The PDK used here is ASAP7 with modified .lib files: the timing, capacitance and power values were changed, while the .lef, .gds and wire RC files are unchanged. All results below are for the modified .lib, and differ from what the original PDK gives.

===== config.mk =====
export PLATFORM = asap7
export DESIGN_NAME = sweep_sequencer
export DESIGN_NICKNAME = d
export VERILOG_FILES = /design/src/rtl/fra_pkg.sv /design/src/rtl/settle_timer.sv /design/src/rtl/sweep_sequencer.sv
export SDC_FILE = /design/constraint.sdc
export NUM_CORES = 1
export LEC_CHECK = 0
export BUFFER_PORTS_ARGS = -buffer_cell BUFx4_ASAP7_75t_R
export CORE_ASPECT_RATIO = 1.5
export CORE_MARGIN = 1.2
export CORE_UTILIZATION = 58
export CORNER = TC
export CTS_CLUSTER_DIAMETER = 40
export DETAILED_ROUTE_END_ITERATION = 7
export MAX_ROUTING_LAYER = M5
export PLACE_DENSITY = 0.95
export REMOVE_ABC_BUFFERS = 1
export SETUP_SLACK_MARGIN = 2.0
export SLEW_MARGIN = 15
export SYNTH_ARGS = -nofsm -noshare
export SYNTH_HDL_FRONTEND = slang
export SYNTH_SLANG_ARGS = --single-unit
export TC_NLDM_LIB_FILES = /design/modified/asap7sc7p5t_AO_RVT_TT_nldm_211120.lib /design/modified/asap7sc7p5t_INVBUF_RVT_TT_nldm_220122.lib /design/modified/asap7sc7p5t_OA_RVT_TT_nldm_211120.lib /design/modified/asap7sc7p5t_SIMPLE_RVT_TT_nldm_211120.lib /design/modified/asap7sc7p5t_SEQ_RVT_TT_nldm_220123.lib

===== constraint.sdc =====
# times in ps, capacitances in fF
create_clock -name clk_50M -period 424 [get_ports clk_50M]
set_input_delay 42.4 -clock clk_50M [delete_from_list [all_inputs] [get_ports clk_50M]]
set_output_delay 42.4 -clock clk_50M [all_outputs]
set_load 1 [all_outputs]

===== src/rtl/fra_pkg.sv =====
// Shared definitions for the frequency-response sweep path: sequencer
// state encoding, default capture length and sample-RAM word layout.
package fra_pkg;

  typedef enum logic [2:0] {
    ST_IDLE,
    ST_SETTLE,
    ST_CAPTURE,
    ST_SEND,
    ST_WAIT_TX,
    ST_NEXT
  } state_t;

  // Words captured per sweep point
  localparam int CAP_LEN = 4096;

  // Packed RAM word: sine in the upper field, ADC sample in the lower one
  localparam int PACK_SIN_MSB = 31;
  localparam int PACK_SIN_LSB = 20;
  localparam int PACK_ADC_MSB = 15;
  localparam int PACK_ADC_LSB = 4;

endpackage


===== src/rtl/settle_timer.sv =====
// Loadable down-counter used for the per-point settle interval.
// Saturates at zero; o_zero flags the final settle cycle.
module settle_timer #(
  parameter int SETTLE_W = 20
) (
  input  logic                clk_50M,
  input  logic                reset_n,
  input  logic                i_load,
  input  logic [SETTLE_W-1:0] i_load_val,
  input  logic                i_dec,
  output logic                o_zero
);

  logic [SETTLE_W-1:0] r_cnt;

  // Load has priority; otherwise count down while enabled, stopping at zero
  always_ff @(posedge clk_50M) begin
    if (!reset_n) begin
      r_cnt <= '0;
    end else if (i_load) begin
      r_cnt <= i_load_val;
    end else if (i_dec && (r_cnt != '0)) begin
      r_cnt <= r_cnt - 1'b1;
    end
  end

  assign o_zero = (r_cnt == '0);

endmodule


===== src/rtl/sweep_sequencer.sv =====
// Frequency-response sweep sequencer (clk_50M domain).
// Per point: program phi_inc, settle, capture CAP_LEN packed words into
// the sample RAM, request a UDP transmit and wait for its completion.
// Optional build macro SWEEP_AUTO_RESTART_EN: a finished sweep pulses
// sweep_done and restarts from the latched start increment until abort.
module sweep_sequencer #(
  parameter int PHI_W    = 11,
  parameter int DATA_W   = 12,
  parameter int ADDR_W   = 12,
  parameter int CAP_LEN  = fra_pkg::CAP_LEN,
  parameter int SETTLE_W = 20
) (
  input  logic                     clk_50M,
  input  logic                     reset_n,
  input  logic                     start,
  input  logic                     abort,
  input  logic [PHI_W-1:0]         cfg_phi_start,
  input  logic [PHI_W-1:0]         cfg_phi_stop,
  input  logic [PHI_W-1:0]         cfg_phi_step,
  input  logic [SETTLE_W-1:0]      cfg_settle,
  input  logic signed [DATA_W-1:0] sin_do,
  input  logic signed [DATA_W-1:0] ad_in,
  input  logic                     tx_done,
  output logic [PHI_W-1:0]         phi_inc,
  output logic                     ram_wren,
  output logic [ADDR_W-1:0]        ram_wr_addr,
  output logic [31:0]              ram_wr_data,
  output logic                     send_trigger,
  output logic                     busy,
  output logic                     sweep_done,
  output logic [15:0]              point_idx
);
  import fra_pkg::*;

  state_t              r_state;
  logic [PHI_W-1:0]    r_phi_inc;
  logic                r_ram_wren;
  logic [ADDR_W-1:0]   r_ram_wr_addr;
  logic [31:0]         r_ram_wr_data;
  logic                r_send_trigger;
  logic                r_busy;
  logic                r_sweep_done;
  logic [15:0]         r_point_idx;
  logic [ADDR_W-1:0]   r_cap_cnt;

  // Shadow copies of the configuration, frozen for the whole sweep
  logic [PHI_W-1:0]    r_phi_start;
  logic [PHI_W-1:0]    r_phi_stop;
  logic [PHI_W-1:0]    r_phi_step;
  logic [SETTLE_W-1:0] r_settle;

  logic                w_settle_zero;
  logic                w_settle_load;
  logic [SETTLE_W-1:0] w_settle_val;
  logic [PHI_W:0]      w_phi_sum;
  logic                w_last;

  function automatic logic [31:0] pack_word(input logic signed [DATA_W-1:0] s,
                                            input logic signed [DATA_W-1:0] a);
    logic [31:0] w;
    w = '0;
    w[PACK_SIN_MSB:PACK_SIN_LSB] = s;
    w[PACK_ADC_MSB:PACK_ADC_LSB] = a;
    return w;
  endfunction

  // The timer is reloaded in every state except SETTLE, so it always holds
  // the right interval on entry; in IDLE it tracks the live cfg input so the
  // start cycle itself loads the new value.
  assign w_settle_load = (r_state != ST_SETTLE);
  assign w_settle_val  = (r_state == ST_IDLE) ? cfg_settle : r_settle;

  settle_timer #(
    .SETTLE_W (SETTLE_W)
  ) u_settle_timer (
    .clk_50M    (clk_50M),
    .reset_n    (reset_n),
    .i_load     (w_settle_load),
    .i_load_val (w_settle_val),
    .i_dec      (r_state == ST_SETTLE),
    .o_zero     (w_settle_zero)
  );

  // Extra carry bit keeps an increment that passes the top of the range
  // from wrapping into a small, apparently valid value.
  assign w_phi_sum = {1'b0, r_phi_inc} + {1'b0, r_phi_step};
  assign w_last    = (w_phi_sum > {1'b0, r_phi_stop}) || (r_phi_step == '0);

  // Latch the configuration when a sweep is accepted
  always_ff @(posedge clk_50M) begin
    if ((r_state == ST_IDLE) && start && !abort) begin
      r_phi_start <= cfg_phi_start;
      r_phi_stop  <= cfg_phi_stop;
      r_phi_step  <= cfg_phi_step;
      r_settle    <= cfg_settle;
    end
  end

  // Sequencer FSM with registered outputs; abort overrides every state
  always_ff @(posedge clk_50M) begin
    if (!reset_n) begin
      r_state        <= ST_IDLE;
      r_phi_inc      <= '0;
      r_ram_wren     <= 1'b0;
      r_ram_wr_addr  <= '0;
      r_ram_wr_data  <= '0;
      r_send_trigger <= 1'b0;
      r_busy         <= 1'b0;
      r_sweep_done   <= 1'b0;
      r_point_idx    <= '0;
      r_cap_cnt      <= '0;
    end else begin
      r_ram_wren     <= 1'b0;
      r_send_trigger <= 1'b0;
      r_sweep_done   <= 1'b0;
      if (abort) begin
        r_state <= ST_IDLE;
        r_busy  <= 1'b0;
      end else begin
        case (r_state)
          ST_IDLE: begin
            if (start) begin
              r_phi_inc   <= cfg_phi_start;
              r_point_idx <= '0;
              r_busy      <= 1'b1;
              r_state     <= ST_SETTLE;
            end
          end
          ST_SETTLE: begin
            if (w_settle_zero) begin
              r_cap_cnt <= '0;
              r_state   <= ST_CAPTURE;
            end
          end
          ST_CAPTURE: begin
            r_ram_wren    <= 1'b1;
            r_ram_wr_addr <= r_cap_cnt;
            r_ram_wr_data <= pack_word(sin_do, ad_in);
            if (r_cap_cnt == ADDR_W'(CAP_LEN - 1)) begin
              r_state <= ST_SEND;
            end else begin
              r_cap_cnt <= r_cap_cnt + 1'b1;
            end
          end
          ST_SEND: begin
            r_send_trigger <= 1'b1;
            r_state        <= ST_WAIT_TX;
          end
          ST_WAIT_TX: begin
            if (tx_done) begin
              r_state <= ST_NEXT;
            end
          end
          ST_NEXT: begin
            if (w_last) begin
              r_sweep_done <= 1'b1;
`ifdef SWEEP_AUTO_RESTART_EN
              r_phi_inc   <= r_phi_start;
              r_point_idx <= '0;
              r_state     <= ST_SETTLE;
`else
              r_busy      <= 1'b0;
              r_state     <= ST_IDLE;
`endif
            end else begin
              r_phi_inc   <= w_phi_sum[PHI_W-1:0];
              r_point_idx <= r_point_idx + 16'd1;
              r_state     <= ST_SETTLE;
            end
          end
          default: begin
            r_busy  <= 1'b0;
            r_state <= ST_IDLE;
          end
        endcase
      end
    end
  end

  assign phi_inc      = r_phi_inc;
  assign ram_wren     = r_ram_wren;
  assign ram_wr_addr  = r_ram_wr_addr;
  assign ram_wr_data  = r_ram_wr_data;
  assign send_trigger = r_send_trigger;
  assign busy         = r_busy;
  assign sweep_done   = r_sweep_done;
  assign point_idx    = r_point_idx;

endmodule


===== asap7_excerpts/config.mk =====
# Some lines of asap7/config.mk
# A value set with ?= is a default, which the design's own settings replace.
export DONT_USE_CELLS          = *x1p*_ASAP7* *xp*_ASAP7*
export DONT_USE_CELLS          += SDF* ICG*
export PLACE_DENSITY ?= 0.60
export MIN_ROUTING_LAYER       ?= M2
export MIN_CLK_ROUTING_LAYER   ?= M4
export MAX_ROUTING_LAYER       ?= M7

===== asap7_excerpts/tech.lef =====
# Some lines of asap7/lef/asap7_tech_1x_201209.lef
LAYER M2
  TYPE ROUTING ;
  DIRECTION HORIZONTAL ;
  WIDTH 0.018 ;
  PITCH 0.045 0.036 ;
END M2
LAYER M3
  TYPE ROUTING ;
  DIRECTION VERTICAL ;
  PITCH 0.036 ;
  WIDTH 0.018 ;
END M3
LAYER M4
  TYPE ROUTING ;
  DIRECTION HORIZONTAL ;
  PITCH 0.048 ;
  WIDTH 0.024 ;
END M4
LAYER M5
  TYPE ROUTING ;
  DIRECTION VERTICAL ;
  PITCH 0.048 ;
  WIDTH 0.024 ;
END M5
LAYER M6
  TYPE ROUTING ;
  DIRECTION HORIZONTAL ;
  PITCH 0.064 ;
  WIDTH 0.032 ;
END M6
LAYER M7
  TYPE ROUTING ;
  DIRECTION VERTICAL ;
  PITCH 0.064 ;
  WIDTH 0.032 ;
  TYPE ROUTING ;
  DIRECTION VERTICAL ;
END M7
# Some lines of asap7/lef/asap7sc7p5t_28_R_1x_220121a.lef
SITE asap7sc7p5t
  CLASS CORE ;
  SIZE 0.054 BY 0.270 ;
END asap7sc7p5t

===== asap7_excerpts/setRC.tcl =====
# Some lines of asap7/setRC.tcl
# kohm/um and fF/um, for estimates until the routed wires are extracted.
set_layer_rc -layer M2 -resistance 4.62311E-02 -capacitance 1.84542E-01
set_layer_rc -layer M3 -resistance 3.63251E-02 -capacitance 1.53955E-01
set_layer_rc -layer M4 -resistance 2.03083E-02 -capacitance 1.89434E-01
set_layer_rc -layer M5 -resistance 1.93005E-02 -capacitance 1.71593E-01
set_layer_rc -layer M6 -resistance 1.18619E-02 -capacitance 1.76146E-01
set_layer_rc -layer M7 -resistance 1.25311E-02 -capacitance 1.47030E-01
set_wire_rc -signal -resistance 3.23151E-02 -capacitance 1.73323E-01
set_wire_rc -clock -resistance 5.13971E-02 -capacitance 1.44549E-01

===== asap7_excerpts/modified/cells.lib =====
/* modified .lib (not the original values) */
/* Excerpt of the modified library that the flow read. It holds, for a selection of cell families,
   the type with the most total area after synthesis (run 1). Some cells of the worst setup path
   after synthesis (run 1) are included. Delay tables are given for some arcs of that path, cut to
   the rows and columns near its slews and loads. Of an arc's conditions, only those that set its
   delay on the path are kept. The other tables are samples, cut to their first index points. All
   files have the units and conditions of the first. Everything else is left out. */
/* /design/modified/asap7sc7p5t_AO_RVT_TT_nldm_211120.lib (modified) */
library (asap7sc7p5t_AO_RVT_TT_nldm_211120) {
  delay_model : table_lookup;
  capacitive_load_unit (1,ff);
  leakage_power_unit : "1pW";
  time_unit : "1ps";
  voltage_unit : "1V";
  nom_voltage : 0.7;
  lu_table_template (delay_template_7x7_x1) {
    variable_1 : input_net_transition;
    variable_2 : total_output_net_capacitance;
  }
  power_lut_template (power_template_7x7_x1) {
    variable_1 : input_transition_time;
    variable_2 : total_output_net_capacitance;
  }
  cell (AO21x1_ASAP7_75t_R) {
    area : 0.08748;
    leakage_power () {
      value : 141.96;
    }
    pin (Y) {
      direction : output;
      function : "(A1 * A2) + (B)";
      internal_power () {
        related_pin : "B";
        when : "(!A1 * !A2)";
        rise_power (power_template_7x7_x1) {
          index_1 ("5, 10, 20");
          index_2 ("0.72, 1.44");
          values ( \
            "0.0636754, 0.0662294", \
            "0.0610546, 0.0634643", \
            "0.0584867, 0.0605176" \
          );
        }
      }
    }
    pin (A1) {
      direction : input;
      capacitance : 0.689471;
      rise_capacitance : 0.689471;
      fall_capacitance : 0.678874;
    }
    pin (A2) {
      direction : input;
      capacitance : 0.706825;
      rise_capacitance : 0.706825;
      fall_capacitance : 0.706316;
    }
    pin (B) {
      direction : input;
      capacitance : 0.707714;
      rise_capacitance : 0.699992;
      fall_capacitance : 0.707714;
    }
  }
  cell (AO21x2_ASAP7_75t_R) {
    area : 0.10206;
    pin (Y) {
      direction : output;
      function : "(A1 * A2) + (B)";
      timing () {
        related_pin : "A1";
        timing_sense : positive_unate;
        timing_type : combinational;
        cell_rise (delay_template_7x7_x1) {
          index_1 ("10, 20");
          index_2 ("1.44, 2.88");
          values ( \
            "17.3584, 20.3176", \
            "19.1629, 22.1073" \
          );
        }
      }
    }
    pin (A1) {
      direction : input;
      capacitance : 0.68986;
      rise_capacitance : 0.68986;
      fall_capacitance : 0.68047;
    }
    pin (A2) {
      direction : input;
      capacitance : 0.709032;
      rise_capacitance : 0.709032;
      fall_capacitance : 0.708534;
    }
    pin (B) {
      direction : input;
      capacitance : 0.709833;
      rise_capacitance : 0.700855;
      fall_capacitance : 0.709833;
    }
  }
}
/* /design/modified/asap7sc7p5t_INVBUF_RVT_TT_nldm_220122.lib (modified) */
library (asap7sc7p5t_INVBUF_RVT_TT_nldm_211120) {
  lu_table_template (delay_template_7x7_x1) {
    variable_1 : input_net_transition;
    variable_2 : total_output_net_capacitance;
  }
  cell (BUFx2_ASAP7_75t_R) {
    area : 0.0729;
    leakage_power () {
      value : 169.168;
    }
    pin (Y) {
      direction : output;
      function : "A";
    }
    pin (A) {
      direction : input;
      capacitance : 0.539622;
      rise_capacitance : 0.539622;
      fall_capacitance : 0.539572;
    }
  }
  cell (BUFx6f_ASAP7_75t_R) {
    area : 0.1458;
    pin (Y) {
      direction : output;
      function : "A";
      timing () {
        related_pin : "A";
        timing_sense : positive_unate;
        timing_type : combinational;
        cell_rise (delay_template_7x7_x1) {
          index_1 ("10, 20");
          index_2 ("5.76, 11.52, 23.04");
          values ( \
            "12.432, 15.2427, 20.4875", \
            "14.6073, 17.4062, 22.6463" \
          );
        }
      }
    }
    pin (A) {
      direction : input;
      capacitance : 1.2149;
      rise_capacitance : 1.21371;
      fall_capacitance : 1.2149;
    }
  }
  cell (INVx1_ASAP7_75t_R) {
    area : 0.04374;
    leakage_power () {
      value : 40.927;
    }
    pin (Y) {
      direction : output;
      function : "!A";
      timing () {
        related_pin : "A";
        timing_sense : negative_unate;
        timing_type : combinational;
        cell_fall (delay_template_7x7_x1) {
          index_1 ("20, 40, 80");
          index_2 ("1.44, 2.88");
          values ( \
            "11.7694, 16.1935", \
            "15.6839, 21.6332", \
            "20.8718, 29.213" \
          );
        }
      }
    }
    pin (A) {
      direction : input;
      capacitance : 0.843102;
      rise_capacitance : 0.843102;
      fall_capacitance : 0.84272;
    }
  }
}
/* /design/modified/asap7sc7p5t_OA_RVT_TT_nldm_211120.lib (modified) */
library (asap7sc7p5t_OA_RVT_TT_nldm_211120) {
  lu_table_template (delay_template_7x7_x1) {
    variable_1 : input_net_transition;
    variable_2 : total_output_net_capacitance;
  }
  power_lut_template (power_template_7x7_x1) {
    variable_1 : input_transition_time;
    variable_2 : total_output_net_capacitance;
  }
  cell (OA211x2_ASAP7_75t_R) {
    area : 0.11664;
    leakage_power () {
      value : 182.213;
    }
    pin (Y) {
      direction : output;
      function : "(A1 * B * C) + (A2 * B * C)";
      timing () {
        related_pin : "A1";
        timing_sense : positive_unate;
        timing_type : combinational;
        cell_rise (delay_template_7x7_x1) {
          index_1 ("5, 10");
          index_2 ("1.44, 2.88, 5.76");
          values ( \
            "15.6295, 18.1169, 22.2698", \
            "16.4666, 18.9571, 23.1051" \
          );
        }
      }
      internal_power () {
        related_pin : "C";
        when : "(!A1 * A2 * B)";
        rise_power (power_template_7x7_x1) {
          index_1 ("5, 10, 20");
          index_2 ("1.44, 2.88, 5.76");
          values ( \
            "0.160557, 0.165831, 0.172569", \
            "0.158875, 0.164268, 0.171469", \
            "0.157678, 0.162657, 0.169425" \
          );
        }
      }
    }
    pin (A1) {
      direction : input;
      capacitance : 0.654043;
      rise_capacitance : 0.647385;
      fall_capacitance : 0.654043;
    }
    pin (A2) {
      direction : input;
      capacitance : 0.692657;
      rise_capacitance : 0.692312;
      fall_capacitance : 0.692657;
    }
    pin (B) {
      direction : input;
      capacitance : 0.527708;
      rise_capacitance : 0.527708;
      fall_capacitance : 0.519316;
    }
    pin (C) {
      direction : input;
      capacitance : 0.541968;
      rise_capacitance : 0.541968;
      fall_capacitance : 0.530447;
    }
  }
}
/* /design/modified/asap7sc7p5t_SIMPLE_RVT_TT_nldm_211120.lib (modified) */
library (asap7sc7p5t_SIMPLE_RVT_TT_nldm_211120) {
  lu_table_template (delay_template_7x7_x1) {
    variable_1 : input_net_transition;
    variable_2 : total_output_net_capacitance;
  }
  cell (AND2x2_ASAP7_75t_R) {
    area : 0.08748;
    leakage_power () {
      value : 106.348;
    }
    pin (Y) {
      direction : output;
      function : "(A * B)";
      timing () {
        related_pin : "A";
        timing_sense : positive_unate;
        timing_type : combinational;
        cell_rise (delay_template_7x7_x1) {
          index_1 ("5, 10, 20");
          index_2 ("1.44, 2.88");
          values ( \
            "14.52, 17.1975", \
            "15.4251, 18.0945", \
            "17.1501, 19.8149" \
          );
        }
      }
    }
    pin (A) {
      direction : input;
      capacitance : 0.531659;
      rise_capacitance : 0.531659;
      fall_capacitance : 0.517113;
    }
    pin (B) {
      direction : input;
      capacitance : 0.578954;
      rise_capacitance : 0.578627;
      fall_capacitance : 0.578954;
    }
  }
  cell (FAx1_ASAP7_75t_R) {
    area : 0.20412;
    pin (CON) {
      direction : output;
      function : "(!A * !B) + (!A * !CI) + (!B * !CI)";
    }
    pin (SN) {
      direction : output;
      function : "(A * B * !CI) + (A * !B * CI) + (!A * B * CI) + (!A * !B * !CI)";
      timing () {
        related_pin : "CON";
        timing_sense : negative_unate;
        timing_type : combinational_fall;
        when : "(A * B * !CI)";
        cell_fall (delay_template_7x7_x1) {
          index_1 ("20, 40, 80, 160");
          index_2 ("0.72, 1.44, 2.88");
          values ( \
            "10.7904, 13.555, 18.4912", \
            "14.0807, 17.8444, 23.8797", \
            "18.3424, 23.5222, 31.6111", \
            "23.7236, 30.769, 42.0614" \
          );
        }
      }
    }
    pin (A) {
      direction : input;
      capacitance : 1.88177;
      rise_capacitance : 1.87799;
      fall_capacitance : 1.88177;
    }
    pin (B) {
      direction : input;
      capacitance : 2.05661;
      rise_capacitance : 2.05574;
      fall_capacitance : 2.05661;
    }
    pin (CI) {
      direction : input;
      capacitance : 1.53929;
      rise_capacitance : 1.53707;
      fall_capacitance : 1.53929;
    }
  }
  cell (MAJx2_ASAP7_75t_R) {
    area : 0.13122;
    leakage_power () {
      value : 119.951;
    }
    pin (Y) {
      direction : output;
      function : "(A * B) + (A * C) + (B * C)";
    }
    pin (A) {
      direction : input;
      capacitance : 0.615547;
      rise_capacitance : 0.615172;
      fall_capacitance : 0.615547;
    }
    pin (B) {
      direction : input;
      capacitance : 1.16154;
      rise_capacitance : 1.15233;
      fall_capacitance : 1.16154;
    }
    pin (C) {
      direction : input;
      capacitance : 0.98778;
      rise_capacitance : 0.98778;
      fall_capacitance : 0.986923;
    }
  }
  cell (NAND2x1_ASAP7_75t_R) {
    area : 0.08748;
    leakage_power () {
      value : 50.1795;
    }
    pin (Y) {
      direction : output;
      function : "(!A) + (!B)";
      timing () {
        related_pin : "A";
        timing_sense : negative_unate;
        timing_type : combinational;
        cell_rise (delay_template_7x7_x1) {
          index_1 ("5, 10");
          index_2 ("0.72, 1.44");
          values ( \
            "8.61299, 11.0733", \
            "10.0368, 12.5778" \
          );
        }
      }
    }
    pin (A) {
      direction : input;
      capacitance : 1.31694;
      rise_capacitance : 1.31694;
      fall_capacitance : 1.26878;
    }
    pin (B) {
      direction : input;
      capacitance : 1.31714;
      rise_capacitance : 1.31516;
      fall_capacitance : 1.31714;
    }
  }
  cell (NOR2x1_ASAP7_75t_R) {
    area : 0.08748;
    leakage_power () {
      value : 67.2915;
    }
    pin (Y) {
      direction : output;
      function : "(!A * !B)";
      timing () {
        related_pin : "A";
        timing_sense : negative_unate;
        timing_type : combinational;
        cell_rise (delay_template_7x7_x1) {
          index_1 ("5, 10, 20");
          index_2 ("0.72, 1.44, 2.88");
          values ( \
            "4.93795, 6.43068, 9.37139", \
            "5.73794, 7.24246, 10.1984", \
            "7.00809, 8.68223, 11.6541" \
          );
        }
      }
    }
    pin (A) {
      direction : input;
      capacitance : 1.45197;
      rise_capacitance : 1.39743;
      fall_capacitance : 1.45197;
    }
    pin (B) {
      direction : input;
      capacitance : 1.47491;
      rise_capacitance : 1.47491;
      fall_capacitance : 1.47133;
    }
  }
  cell (OR3x1_ASAP7_75t_R) {
    area : 0.08748;
    leakage_power () {
      value : 90.8836;
    }
    pin (Y) {
      direction : output;
      function : "(A) + (B) + (C)";
      timing () {
        related_pin : "A";
        timing_sense : positive_unate;
        timing_type : combinational;
        cell_rise (delay_template_7x7_x1) {
          index_1 ("5, 10");
          index_2 ("0.72, 1.44, 2.88");
          values ( \
            "7.45063, 9.1644, 12.4212", \
            "8.38902, 10.0995, 13.3615" \
          );
        }
      }
    }
    pin (A) {
      direction : input;
      capacitance : 0.680235;
      rise_capacitance : 0.680235;
      fall_capacitance : 0.677824;
    }
    pin (B) {
      direction : input;
      capacitance : 0.636021;
      rise_capacitance : 0.623004;
      fall_capacitance : 0.636021;
    }
    pin (C) {
      direction : input;
      capacitance : 0.63635;
      rise_capacitance : 0.622119;
      fall_capacitance : 0.63635;
    }
  }
  cell (TIELOx1_ASAP7_75t_R) {
    area : 0.04374;
    leakage_power () {
      value : 1.3907;
    }
    pin (L) {
      direction : output;
      function : "0";
    }
  }
  cell (XNOR2x2_ASAP7_75t_R) {
    area : 0.16038;
    leakage_power () {
      value : 167.941;
    }
    pin (Y) {
      direction : output;
      function : "(A * B) + (!A * !B)";
      timing () {
        related_pin : "A";
        timing_sense : positive_unate;
        timing_type : combinational;
        when : "B";
        cell_rise (delay_template_7x7_x1) {
          index_1 ("5, 10, 20");
          index_2 ("1.44, 2.88, 5.76");
          values ( \
            "17.6518, 20.6308, 25.7467", \
            "18.5825, 21.5612, 26.6781", \
            "20.3947, 23.3635, 28.4613" \
          );
        }
      }
    }
    pin (A) {
      direction : input;
      capacitance : 1.13801;
      rise_capacitance : 1.13302;
      fall_capacitance : 1.13801;
    }
    pin (B) {
      direction : input;
      capacitance : 1.10021;
      rise_capacitance : 1.10021;
      fall_capacitance : 0.977851;
    }
  }
}
/* /design/modified/asap7sc7p5t_SEQ_RVT_TT_nldm_220123.lib (modified) */
library (asap7sc7p5t_SEQ_RVT_TT_nldm_220123) {
  lu_table_template (delay_template_7x7) {
    variable_1 : input_net_transition;
    variable_2 : total_output_net_capacitance;
  }
  power_lut_template (passive_power_template_7x1) {
    variable_1 : input_transition_time;
  }
  cell (DFFHQNx1_ASAP7_75t_R) {
    area : 0.2916;
    leakage_power () {
      value : 252.711;
    }
    pin (QN) {
      direction : output;
      function : "IQN";
      timing () {
        related_pin : "CLK";
        timing_sense : non_unate;
        timing_type : rising_edge;
        cell_rise (delay_template_7x7) {
          index_1 ("5, 10, 20");
          index_2 ("2.88, 5.76, 11.52");
          values ( \
            "32.2352, 39.4214, 52.1841", \
            "33.171, 40.3561, 53.1189", \
            "34.9308, 42.1165, 54.8791" \
          );
        }
      }
    }
    pin (CLK) {
      direction : input;
      capacitance : 0.517462;
      rise_capacitance : 0.517169;
      fall_capacitance : 0.517462;
      internal_power () {
        when : "(!D * !QN)";
        fall_power (passive_power_template_7x1) {
          index_1 ("5, 10, 20");
          values ( \
            "0.447593, 0.444916, 0.440315" \
          );
        }
      }
    }
    pin (D) {
      direction : input;
      capacitance : 0.609116;
      rise_capacitance : 0.609116;
      fall_capacitance : 0.60572;
    }
    ff (IQN,IQNN) {
      clocked_on : "CLK";
      next_state : "!D";
    }
  }
}

(results with the modified .lib)
* The excerpt's cells in the synthesized netlist (run 1)
Cells by type:
- DFFHQNx1 | number 144, area of all instances 41.990 µm²
- OA211x2 | number 97, area of all instances 11.314 µm²
- AO21x1 | number 108, area of all instances 9.448 µm²
- NOR2x1 | number 65, area of all instances 5.686 µm²
- INVx1 | number 114, area of all instances 4.986 µm²
- BUFx2 | number 65, area of all instances 4.738 µm²
- AND2x2 | number 54, area of all instances 4.724 µm²
- NAND2x1 | number 47, area of all instances 4.112 µm²
- XNOR2x2 | number 21, area of all instances 3.368 µm²
- OR3x1 | number 21, area of all instances 1.837 µm²
- AO21x2 | number 10, area of all instances 1.021 µm²
- BUFx6f | number 6, area of all instances 0.875 µm²
- MAJx2 | number 5, area of all instances 0.656 µm²
- FAx1 | number 1, area of all instances 0.204 µm²
- TIELOx1 | number 1, area of all instances 0.044 µm²
- other types (33) | number 220, area of all instances 27.410 µm²
- all cells | number 979, area of all instances 122.414 µm²

* Slew, load and delay along the worst setup path after synthesis (run 1)
Ideal clock, no wire load.
Start of the path: path type register to register, launch clock arrival 0.0 ps
Arcs:
- DFFHQNx1 | arc CLK -> QN, edge in and out rise -> rise, slew at the input 0.0 ps, fanout 5, output load 4.05 fF, arc delay 34.2 ps
- INVx1 | arc A -> Y, edge in and out rise -> fall, slew at the input 25.3 ps, fanout 1, output load 2.06 fF, arc delay 14.9 ps
- FAx1 | arc B -> CON, edge in and out fall -> rise, slew at the input 17.1 ps, fanout 2, output load 2.12 fF, arc delay 27.4 ps
- FAx1 | arc CON -> SN, edge in and out rise -> fall, slew at the input 44.0 ps, fanout 1, output load 0.84 fF, arc delay 15.2 ps
- INVx1 | arc A -> Y, edge in and out fall -> rise, slew at the input 23.2 ps, fanout 4, output load 3.49 fF, arc delay 21.7 ps
- AO211x2 | arc A2 -> Y, edge in and out rise -> rise, slew at the input 30.7 ps, fanout 2, output load 1.97 fF, arc delay 27.5 ps
- AO21x1 | arc A2 -> Y, edge in and out rise -> rise, slew at the input 12.7 ps, fanout 2, output load 1.97 fF, arc delay 19.9 ps
- AO31x2 | arc A3 -> Y, edge in and out rise -> rise, slew at the input 17.4 ps, fanout 1, output load 0.49 fF, arc delay 17.1 ps
- AO22x1 | arc B1 -> Y, edge in and out rise -> rise, slew at the input 7.9 ps, fanout 2, output load 2.15 fF, arc delay 22.5 ps
- AO211x2 | arc A2 -> Y, edge in and out rise -> rise, slew at the input 19.9 ps, fanout 1, output load 1.27 fF, arc delay 24.0 ps
- AO31x2 | arc A3 -> Y, edge in and out rise -> rise, slew at the input 10.2 ps, fanout 2, output load 1.90 fF, arc delay 19.0 ps
- AO21x1 | arc A2 -> Y, edge in and out rise -> rise, slew at the input 12.4 ps, fanout 1, output load 1.21 fF, arc delay 17.2 ps
- BUFx6f | arc A -> Y, edge in and out rise -> rise, slew at the input 12.2 ps, fanout 8, output load 7.49 fF, arc delay 13.8 ps
- AO21x2 | arc A1 -> Y, edge in and out rise -> rise, slew at the input 10.1 ps, fanout 2, output load 1.85 fF, arc delay 18.2 ps
- BUFx6f | arc A -> Y, edge in and out rise -> rise, slew at the input 12.1 ps, fanout 10, output load 7.34 fF, arc delay 13.7 ps
- AO211x2 | arc A1 -> Y, edge in and out rise -> rise, slew at the input 10.0 ps, fanout 1, output load 0.61 fF, arc delay 21.2 ps
End of the path: arrival time 327.6 ps, required time 415.1 ps, slack 87.6 ps

(results with the modified .lib)
==> metrics.yaml, run 1 <==
antenna_cells: 0
layout.nets: 1164
path_class: "reg -> reg"
cp.required_ps: 470
cts_sinks: 144
period_needed_ps: 371.4
final_area_um2: 141.3
finalHoldViolCount: 0
start_util_pct: 59.25
drive_gt1_share_pct: 43.69
min_path_type: "in -> reg"
synth-warning-count: 1
switchingPower_uw: 360.9
p_seq_share_pct: 39.5
netlist_instances: 979
synth.avg_cell_area_um2: 0.1250
slew_headroom_pct: 31.94
synth_ff_type: "DFFHQNx1"
coreArea_um2: 206.6
synth-compound-area-share_pct: 29.20
yosysSeqAreaShare_pct: 34.30
worst_ep_arrival_time_ps: 417
yosysTopAreaCell: "DFFHQNx1"
synth.cell_area_um2: 122.4
htreeDepth: 4
synthTopCellsByArea: "DFFHQNx1, OA211x2, AO21x1, NOR2x1, INVx1"
combPwrFrac_pct: 25.0
start_kind: "flop"
grt_pass1_wl_um: 4033
synth_simple_gate_area_share_pct: 21.49
fmax_ghz: 2.692
overflow: 0
synth-xor-area-share_pct: 4.990
cts.clk_slew.worst_paths_ps: 12
ctsResizeCount: 0
yosys.area_share.adder_pct: 0.7027
ys_ff_latch: 144
worstMarginPinSlew_ps: 217.8
portBuffers: 148
die_w_um: 14.26
gp_congestion: 0.6147
switching_share_pct: 36.82
grt_max_degree: 98
drtIter0Drc: 226
max-clock-path-buffers: 2
min_period_over_period_pct: 87.60
maxCapViolCount: 0
synth_cell_types: 48
tritoncts: "done"
drv_slew: 0
cts_root_buffer: "BUFx4"
post-place-ws_ps: 58.12
ys_async_sr_fraction_pct: 0
p_leak_nw: 145.4
postPlaceCellArea_um2: 136.0
path_max_fanout: 20
dp_hpwl_um: 1832
ir_drop_mv: 2.394
die_area_um2: 288.0
clkLatencyLatePin_ps: 56
p_int_uw: 619.2
setup_tns_ps: 0
row_count: 65
filler_cell_count: 979
vias: 8979
pwr_density_cell_nw_per_um2: 6936
hold_buffers: 0
fp.dieH_um: 20.19
status: "completed"
cp-end-kind: "flop"
drcViolationCount: 0
yosys.cell_count.top_type: "DFFHQNx1"
cts_made_buffers: 17
clock_power_share_pct: 35.4
rsz0062_at_grt: "false"
hold_ws_ps: 11.25
setup_viol: 0
area_delta_synth_final_pct: 15.45
grt_usage_pct: 13.75
io_pins: 157
antenna_left: 0
fin_util_pct: 68.41
grt_pass1_vias: 8538
yosys.area.top_type_share_pct: 34.30
wire_per_inst_um: 2.052
routed_wl_um: 2512
setup_ws_ps: 52.59
finalClockSkew_ps: 5.392
synth_comb_area_leader: "compound AO/OA/AOI/OAI gates"
synthTopCellsByCount: "DFFHQNx1, INVx1, AO21x1, OA211x2"
cts_setup_buffers: 0
dr.pass1.iters: 4
viasPerCell: 7.336
[stage by stage]
step                      instances  total power [mW]
after floorplan                 907            0.5898
after global placement         1192            0.6324
after detailed placement       1192            0.6364
after CTS                      1224            0.9810
after global routing           1224             1.007
final                          1224            0.9803
[final cells by class]
class / instances / area, um2 / share of cell area [%]
timing repair buffer: 155 / 15.83 / 11.20
sequential: 144 / 41.99 / 29.71
inverter: 114 / 4.986 / 3.528
clock buffer: 23 / 4.636 / 3.281
clock inverter: 9 / 0.7144 / 0.5055
tie: 8 / 0.3499 / 0.2476
tap: 130 / 3.791 / 2.682
multi-input combinational: 641 / 69.02 / 48.84
[per-layer routing]
layer	global-route usage, %	vias to the layer above	wire length (um)
M7	-	-	0
M6	-	0	0
M5	3.392	0	84
M4	2.708	70	203
M3	23.10	492	1311
M2	21.84	4841	911
M1	-	3576	-
[registers in the layout (all words and copies together) (netlist names)]
| name | cells |
|---|---|
| point_idx | 16 |
| ram_wr_data | 24 |
| phi_inc | 11 |
| r_state | 3 |
| u_settle_timer.r_cnt | 20 |
| sweep_done | 1 |
| send_trigger | 1 |
| ram_wren | 1 |
| r_cap_cnt | 12 |
| r_phi_stop | 11 |
| busy | 1 |
| r_phi_step | 11 |
| r_settle | 20 |
| ram_wr_addr | 12 |
[worst max-delay path: stages (launching register included)]
cell      delay [ps]
DFFHQNx1          37
INVx1             17
FAx1              24
MAJx2             31
OAI21x1           16
AO31x2            23
AND4x1            23
AO211x2           25
AOI221x1          33
NAND2x1           26
AO21x1            19
AO21x2            45
AO211x2           36
[cells in the final DEF, fill, tap and decap left out, drive strengths merged, types with 5 or more instances in the layout]
cell type and count:
AOI21 5, OAI21 8, TIELO 8, OA21 37, OR3 21, AO211 10, AO31 5, MAJ 5
NOR2 65, INV 123, OA211 97, AND5 8, AND3 35, XOR2 16, NAND2 48, OR2 18
AND4 17, XNOR2 22, BUF 178, AO32 13, AND2 55, AO21 118, DFFHQN 144, OR4 7
[power groups by stage]
stage          Combinational [mW]  Clock, mW  Sequential (mW)
6_report                    0.245      0.347            0.388
3_3_place_gp                0.239          0            0.393
3_5_place_dp                0.243          0            0.394
5_1_grt                     0.255      0.363            0.389
4_1_cts                     0.244      0.350            0.388
2_1_floorplan               0.201          0            0.389
[worst paths after layout]
path	slack (ps)	endpoint	depth (start not counted)	startpoint
worst max-delay path	53	point_idx[10]$_SDFFE_PN0P_	12	r_phi_step[1]$_DFFE_PP_
worst min-delay path	11	r_settle[16]$_DFFE_PP_	2	cfg_settle[16]
worst max register to register	53	point_idx[10]$_SDFFE_PN0P_	12	r_phi_step[1]$_DFFE_PP_
worst min register to register	41	u_settle_timer.r_cnt[17]$_SDFFE_PN0P_	2	r_settle[17]$_DFFE_PP_
[logic make-up (layout without fill, tap and decap cells)]
| logic type | after synthesis | count (layout) |
|---|---|---|
| DFF | 144 | 144 |
| AOI/OAI and AO/OA | 316 | 316 |
| and+or+nand+nor | 281 | 281 |
| other | 1 | 8 |
| adders and majority gates | 6 | 6 |
| xor gates and xnor gates | 38 | 38 |
| buffers and inverters | 193 | 301 |
Note: power is estimated with default switching activity, not from simulation.
==> run 2: changes to the inputs <==
Settings changed: CTS_BUF_LIST from default to BUFx8_ASAP7_75t_R BUFx16f_ASAP7_75t_R.
(results with the modified .lib)
==> run 2 against run 1 <==
  * Setup slack got worse by 1.3 ps
  * Non-clock buffer count did not move
  * Combinational power barely moved
  * Power rose by 10%
  * Worst hold slack improved by 4.7 ps
  * Cell count did not move
==> metrics.yaml, run 2 (synthesis results as in run 1) <==
viasPerCell: 7.391  # +0.75%
status: "completed"
routed_wl_um: 2526  # +0.56%
path_common_cell: "AO211x2"
portBuffers: 148  # unchanged
worst_ep_arrival_time_ps: 412  # -6 ps
reg2reg_slack_ps: 51  # about the same
start_util_pct: 59.25  # unchanged
start_kind: "flop"
period_needed_ps: 372.7  # +1.264 ps
antenna_left: 0  # unchanged
worstMarginPinSlew_ps: 185.6  # -32.17 ps
drtIter0Drc: 223  # -1.3%
grt_usage_pct: 13.77  # about the same
setup_viol: 0  # unchanged
grt_max_degree: 98  # unchanged
wire_per_inst_um: 2.064  # +0.56%
fp.dieH_um: 20.19  # unchanged
overflow: 0  # unchanged
hold-path-cell-count: 2  # unchanged
setup_tns_ps: 0  # unchanged
io_pins: 157  # unchanged
crit_slowest_cell: "AO21x2"
cts_setup_buffers: 0  # unchanged
max-clock-path-buffers: 2  # unchanged
cts.clk_slew.worst_paths_ps: 10  # about the same
cp.required_ps: 463  # -7 ps
min_path_type: "in -> reg"
rsz0062_at_grt: "false"
dr.pass1.iters: 4  # unchanged
hold_end: "r_phi_step[3]$_DFFE_PP_"
hold_path.startpoint: "cfg_phi_step[3]"
reg2reg_to: "point_idx[10]$_SDFFE_PN0P_"
tritoncts: "done"
hold_buffers: 0  # unchanged
vias: 9046  # +0.75%
p_leak_nw: 149.8  # +3.0%
crit_chain: "INVx1 -> FAx1 -> MAJx2 -> OAI21x1 -> AO31x2 -> AND4x1 -> AO211x2 -> AOI221x1 -> NAND2x1 -> AO21x1 -> AO21x2 -> AO211x2"
setup_ws_ps: 51.32  # -1.264 ps
htreeDepth: 4  # unchanged
final_cell_mix: "BUFx4, DFFHQNx1, INVx1, AO21x1, OA211x2"
filler_cell_count: 952  # -2.8%
max_stage_delay_ps: 44  # about the same
ir_drop_mv: 2.964  # +24%
area_delta_synth_final_pct: 17.10
drive_gt1_share_pct: 43.60  # -0.091 points
min_period_over_period_pct: 87.90  # +0.30 points
drv_slew: 0  # unchanged
drcViolationCount: 0  # unchanged
largest_register_ffs: 24  # unchanged
reg2reg_from: "r_phi_step[1]$_DFFE_PP_"
cp-end-kind: "flop"
rr_worst_depth: 12  # unchanged
die_area_um2: 288.0  # unchanged
finalHoldViolCount: 0  # unchanged
path_max_fanout: 20  # unchanged
grt_pass1_vias: 8539  # +0.012%
coreArea_um2: 206.6  # unchanged
clkLatencyLatePin_ps: 50  # -5 ps
ctsResizeCount: 0  # unchanged
row_count: 65  # unchanged
pwr_density_cell_nw_per_um2: 7528  # +8.5%
finalClockSkew_ps: 5.329  # -0.06282 ps
cts_made_buffers: 17  # unchanged
cts_root_buffer: "BUFx8"
post-place-ws_ps: 58.12  # unchanged
layout.nets: 1164  # unchanged
path_class: "reg -> reg"
grt_pass1_wl_um: 4040  # +0.17%
die_w_um: 14.26  # unchanged
slew_headroom_pct: 41.99  # +10 points
maxCapViolCount: 0  # unchanged
fmax_ghz: 2.683  # -0.34%
antenna_cells: 0  # unchanged
final_common_cell: "BUFx4"
cts_sinks: 144  # unchanged
gp_congestion: 0.6147  # unchanged
dp_hpwl_um: 1832  # unchanged
## run 2: cell count changes in the layout (fill, tap and decap cells not counted), sizes merged
cell,previous run,this run
BUF,178,177
INV,123,124
## run 2: worst max path at each step
stage | depth (start not counted) | start | slack, ps | to
floorplan | 3 | r_state[2]$_SDFFE_PP0P_ | -121 | r_phi_step[0]$_DFFE_PP_
global placement | 12 | r_phi_step[1]$_DFFE_PP_ | 63 | point_idx[10]$_SDFFE_PN0P_
detailed placement | 12 | r_phi_step[1]$_DFFE_PP_ | 58 | point_idx[10]$_SDFFE_PN0P_
CTS | 12 | r_phi_step[1]$_DFFE_PP_ | 55 | point_idx[10]$_SDFFE_PN0P_
global route | 12 | r_phi_step[1]$_DFFE_PP_ | 41 | point_idx[10]$_SDFFE_PN0P_
finish | 12 | r_phi_step[1]$_DFFE_PP_ | 51 | point_idx[10]$_SDFFE_PN0P_
## run 2: power by group
group / total (mW) / switching (mW) / internal, mW
Clock: 0.445 / 0.203 / 0.242
Combinational: 0.245 / 0.138 / 0.108
Sequential: 0.389 / 0.0425 / 0.346
## run 2: final cells by class
cell class,count,area (um2),area share [%]
clock buffers,22,6.619,4.618
well taps,130,3.791,2.644
clock inverters,10,0.7582,0.5289
repair buffers,155,15.83,11.05
flip-flops and latches,144,41.99,29.29
tie cells,8,0.3499,0.2441
inverters,114,4.986,3.478
multi-input cells,641,69.02,48.15
## run 2: critical path: cells and delay by family, from the launching register on
kind            cells  cell delay (ps)
simple gates        2               49
buf+inv             1               17
flops               1               36
fa+ha+maj           2               55
compound gates      7              196
## run 2: routing by layer
metal  GRT usage (%)  routed length (um)  vias up
M1                 -                   -     3576
M3             22.89                1318      546
M4             2.991                 209       81
M7                 -                   0        -
M6                 -                   0        0
M5             3.477                  98        0
M2             21.81                 899     4843
## run 2: per-stage QoR
stage	hold slack, ps	instance area (um2)	util, %	std cells	power (mW)
after floorplan	41.24	116.3	-	907	0.5898
final	15.92	143.4	69.39	1224	1.079
after global routing	13.51	143.4	69.39	1224	1.106
after CTS	12.53	143.4	69.39	1224	1.081
after global placement	41.98	136.0	65.82	1192	0.6324
after detailed placement	42.05	136.0	65.82	1192	0.6364
==> run 3: changes to the inputs <==
Settings changed: BUFFER_PORTS_ARGS -buffer_cell BUFx4_ASAP7_75t_R to -buffer_cell BUFx2_ASAP7_75t_R.
(results with the modified .lib)
==> run 3 against run 2 <==
  * Clock skew is 1.8 ps higher
  * Sequential share of layout area is 0.84 points higher
  * Clock power is 4.7% higher
  * Worst hold slack worse by 6.1 ps
  * Sequential power hardly changed
  * Combinational power is 2% lower
  * Power is 1.4% higher
  * Maximum frequency is 0.80% lower
  * Setup slack worse by 3.0 ps
  * Utilization is 1.9 points lower
  * Clock-buffer cell count stayed put
  * Critical path type unchanged
==> metrics.yaml, run 3 (synthesis results as in run 1) <==
period_needed_ps: 375.7  # +3.010 ps
final_common_cell: "BUFx2"
reg2reg_from: "r_phi_step[1]$_DFFE_PP_"
fmax_ghz: 2.662  # -0.80%
p_leak_nw: 137.3  # -8.3%
crit_slowest_cell: "FAx1"
final_cell_mix: "BUFx2, DFFHQNx1, INVx1, AO21x1, OA211x2"
htreeDepth: 4  # unchanged
status: "completed"
cp-end-kind: "flop"
clkLatencyLatePin_ps: 51  # about the same
ir_drop_mv: 3.176  # +7.1%
m4_length_um: 259  # +24%
grt_usage_pct: 13.93  # +0.17 points
crit_buf_inv: 2  # +1
maxCapViolCount: 0  # unchanged
register_area_um2: 41.99  # unchanged
fin_util_pct: 67.45  # -1.9 points
min_path_type: "in -> reg"
fp.dieH_um: 20.19  # unchanged
row_count: 65  # unchanged
path_class: "reg -> reg"
gp_congestion: 0.6077  # -1.1%
cts.clk_slew.worst_paths_ps: 10  # about the same
start_kind: "flop"
finalClockSkew_ps: 7.132  # +1.803 ps
worst_ep_arrival_time_ps: 416  # +4 ps
start_util_pct: 59.25  # unchanged
combPwrFrac_pct: 21.9  # -0.8 points
cts_setup_buffers: 0  # unchanged
cts_sinks: 144  # unchanged
portBuffers: 148  # unchanged
ctsResizeCount: 0  # unchanged
drive_gt1_share_pct: 43.74  # +0.14 points
antenna_cells: 0  # unchanged
slew_headroom_pct: 49.92  # +7.9 points
filler_cell_count: 971  # +2.0%
cts_made_buffers: 17  # unchanged
max-clock-path-buffers: 2  # unchanged
postPlaceCellArea_um2: 131.7  # -3.2%
power.total_mw: 1.094  # +1.4%
wire_per_inst_um: 2.078  # +0.67%
grt_pass1_vias: 8422  # -1.4%
cts_root_buffer: "BUFx8"
setup_tns_ps: 0  # unchanged
viasPerCell: 7.371  # -0.26%
tritoncts: "done"
cp.required_ps: 464  # about the same
pwr_density_cell_nw_per_um2: 7852  # +4.3%
layout.nets: 1165  # +0.086%
dr.pass1.iters: 4  # unchanged
hold_path.startpoint: "cfg_phi_stop[1]"
setup_viol: 0  # unchanged
routedLengthm2_um: 868  # -3.4%
route.m3.wl_um: 1323  # +0.38%
coreArea_um2: 206.6  # unchanged
antenna_left: 0  # unchanged
io_pins: 157  # unchanged
finalHoldViolCount: 0  # unchanged
routed_wl_um: 2545  # +0.75%
grt_max_degree: 85  # -13%
largest_register_ffs: 24  # unchanged
crit_chain: "INVx1 -> FAx1 -> INVx1 -> AO211x2 -> AO21x1 -> AO31x2 -> AO22x1 -> AO211x2 -> AO31x2 -> AO21x1 -> AO21x2 -> AO211x2"
path_delay_family: "compound AO/OA/AOI/OAI gates"
worstMarginPinSlew_ps: 160.3  # -25.38 ps
overflow: 0  # unchanged
path_max_fanout: 20  # unchanged
die_area_um2: 288.0  # unchanged
multiInputGateArea_um2: 69.02  # unchanged
dp_hpwl_um: 1860  # +1.5%
max_stage_delay_ps: 47  # +3 ps
min_period_over_period_pct: 88.60  # +0.71 points
area_delta_synth_final_pct: 13.84
switchingPower_uw: 395.7  # +3.3%
vias: 9030  # -0.18%
hold_buffers: 0  # unchanged
p_seq_share_pct: 35.5  # -0.5 points
final_area_um2: 139.4  # -2.8%
drtIter0Drc: 302  # +35%
switching_share_pct: 36.17  # +0.67 points
p_int_uw: 698.3  # +0.35%
drcViolationCount: 0  # unchanged
path_common_cell: "AO211x2"
drv_slew: 0  # unchanged
startpoint: "r_phi_step[1]$_DFFE_PP_"
clock_power_share_pct: 42.6  # +1.4 points
rsz0062_at_grt: "false"
grt_pass1_wl_um: 4059  # +0.47%
die_w_um: 14.26  # unchanged
run 3: cell types whose count changed in the layout (fill, tap and decap cells not counted), sizes merged:
cell,change
BUF,+1
run 3: final timing paths:
check,endpoint,slack [ps],cells past startpoint
worst max-delay path,point_idx[10]$_SDFFE_PN0P_,48,12
worst min-delay path,r_phi_stop[1]$_DFFE_PP_,10,2
worst max register to register,point_idx[10]$_SDFFE_PN0P_,48,12
worst min register to register,r_settle[8]$_DFFE_PP_,42,2
run 3: layout make-up:
type	count	share of cell area, %
multi-input cells	641	49.53
flip-flops and latches	144	30.13
repair buffers	156	8.286
clock buffers	22	4.855
inverters	114	3.578
well taps	130	2.720
clock inverters	10	0.6487
tie cells	8	0.2511
run 3: per-layer routing:
layer  track usage, %  part of all wire [%]
M7                  -                     0
M5              3.378                   3.7
M6                  -                     0
M3              23.27                    52
M2              21.83                    34
M4              3.288                    10
run 3: metrics by stage:
stage / hold WS, ps / std cells / worst slack, ps
global placement: 41.99 / 1193 / 62.51
CTS: 8.072 / 1225 / 50.64
global route: 7.772 / 1225 / 40.27
finish: 9.806 / 1225 / 48.32
floorplan: 41.24 / 907 / -120.9
detailed placement: 42.21 / 1193 / 54.86
run 3: worst reg2reg max path: stages (launching register included):
cell	delay [ps]
DFFHQNx1	37
INVx1	16
FAx1	47
INVx1	24
AO211x2	29
AO21x1	21
AO31x2	18
AO22x1	24
AO211x2	25
AO31x2	19
AO21x1	18
AO21x2	44
AO211x2	42
run 3: power by group through the flow:
stage          Clock [mW]  Combinational, mW  Sequential, mW
3_5_place_dp            0              0.237           0.394
5_1_grt             0.482              0.250           0.390
4_1_cts             0.470              0.238           0.389
3_3_place_gp            0              0.233           0.393
6_report            0.466              0.239           0.389
2_1_floorplan           0              0.201           0.389
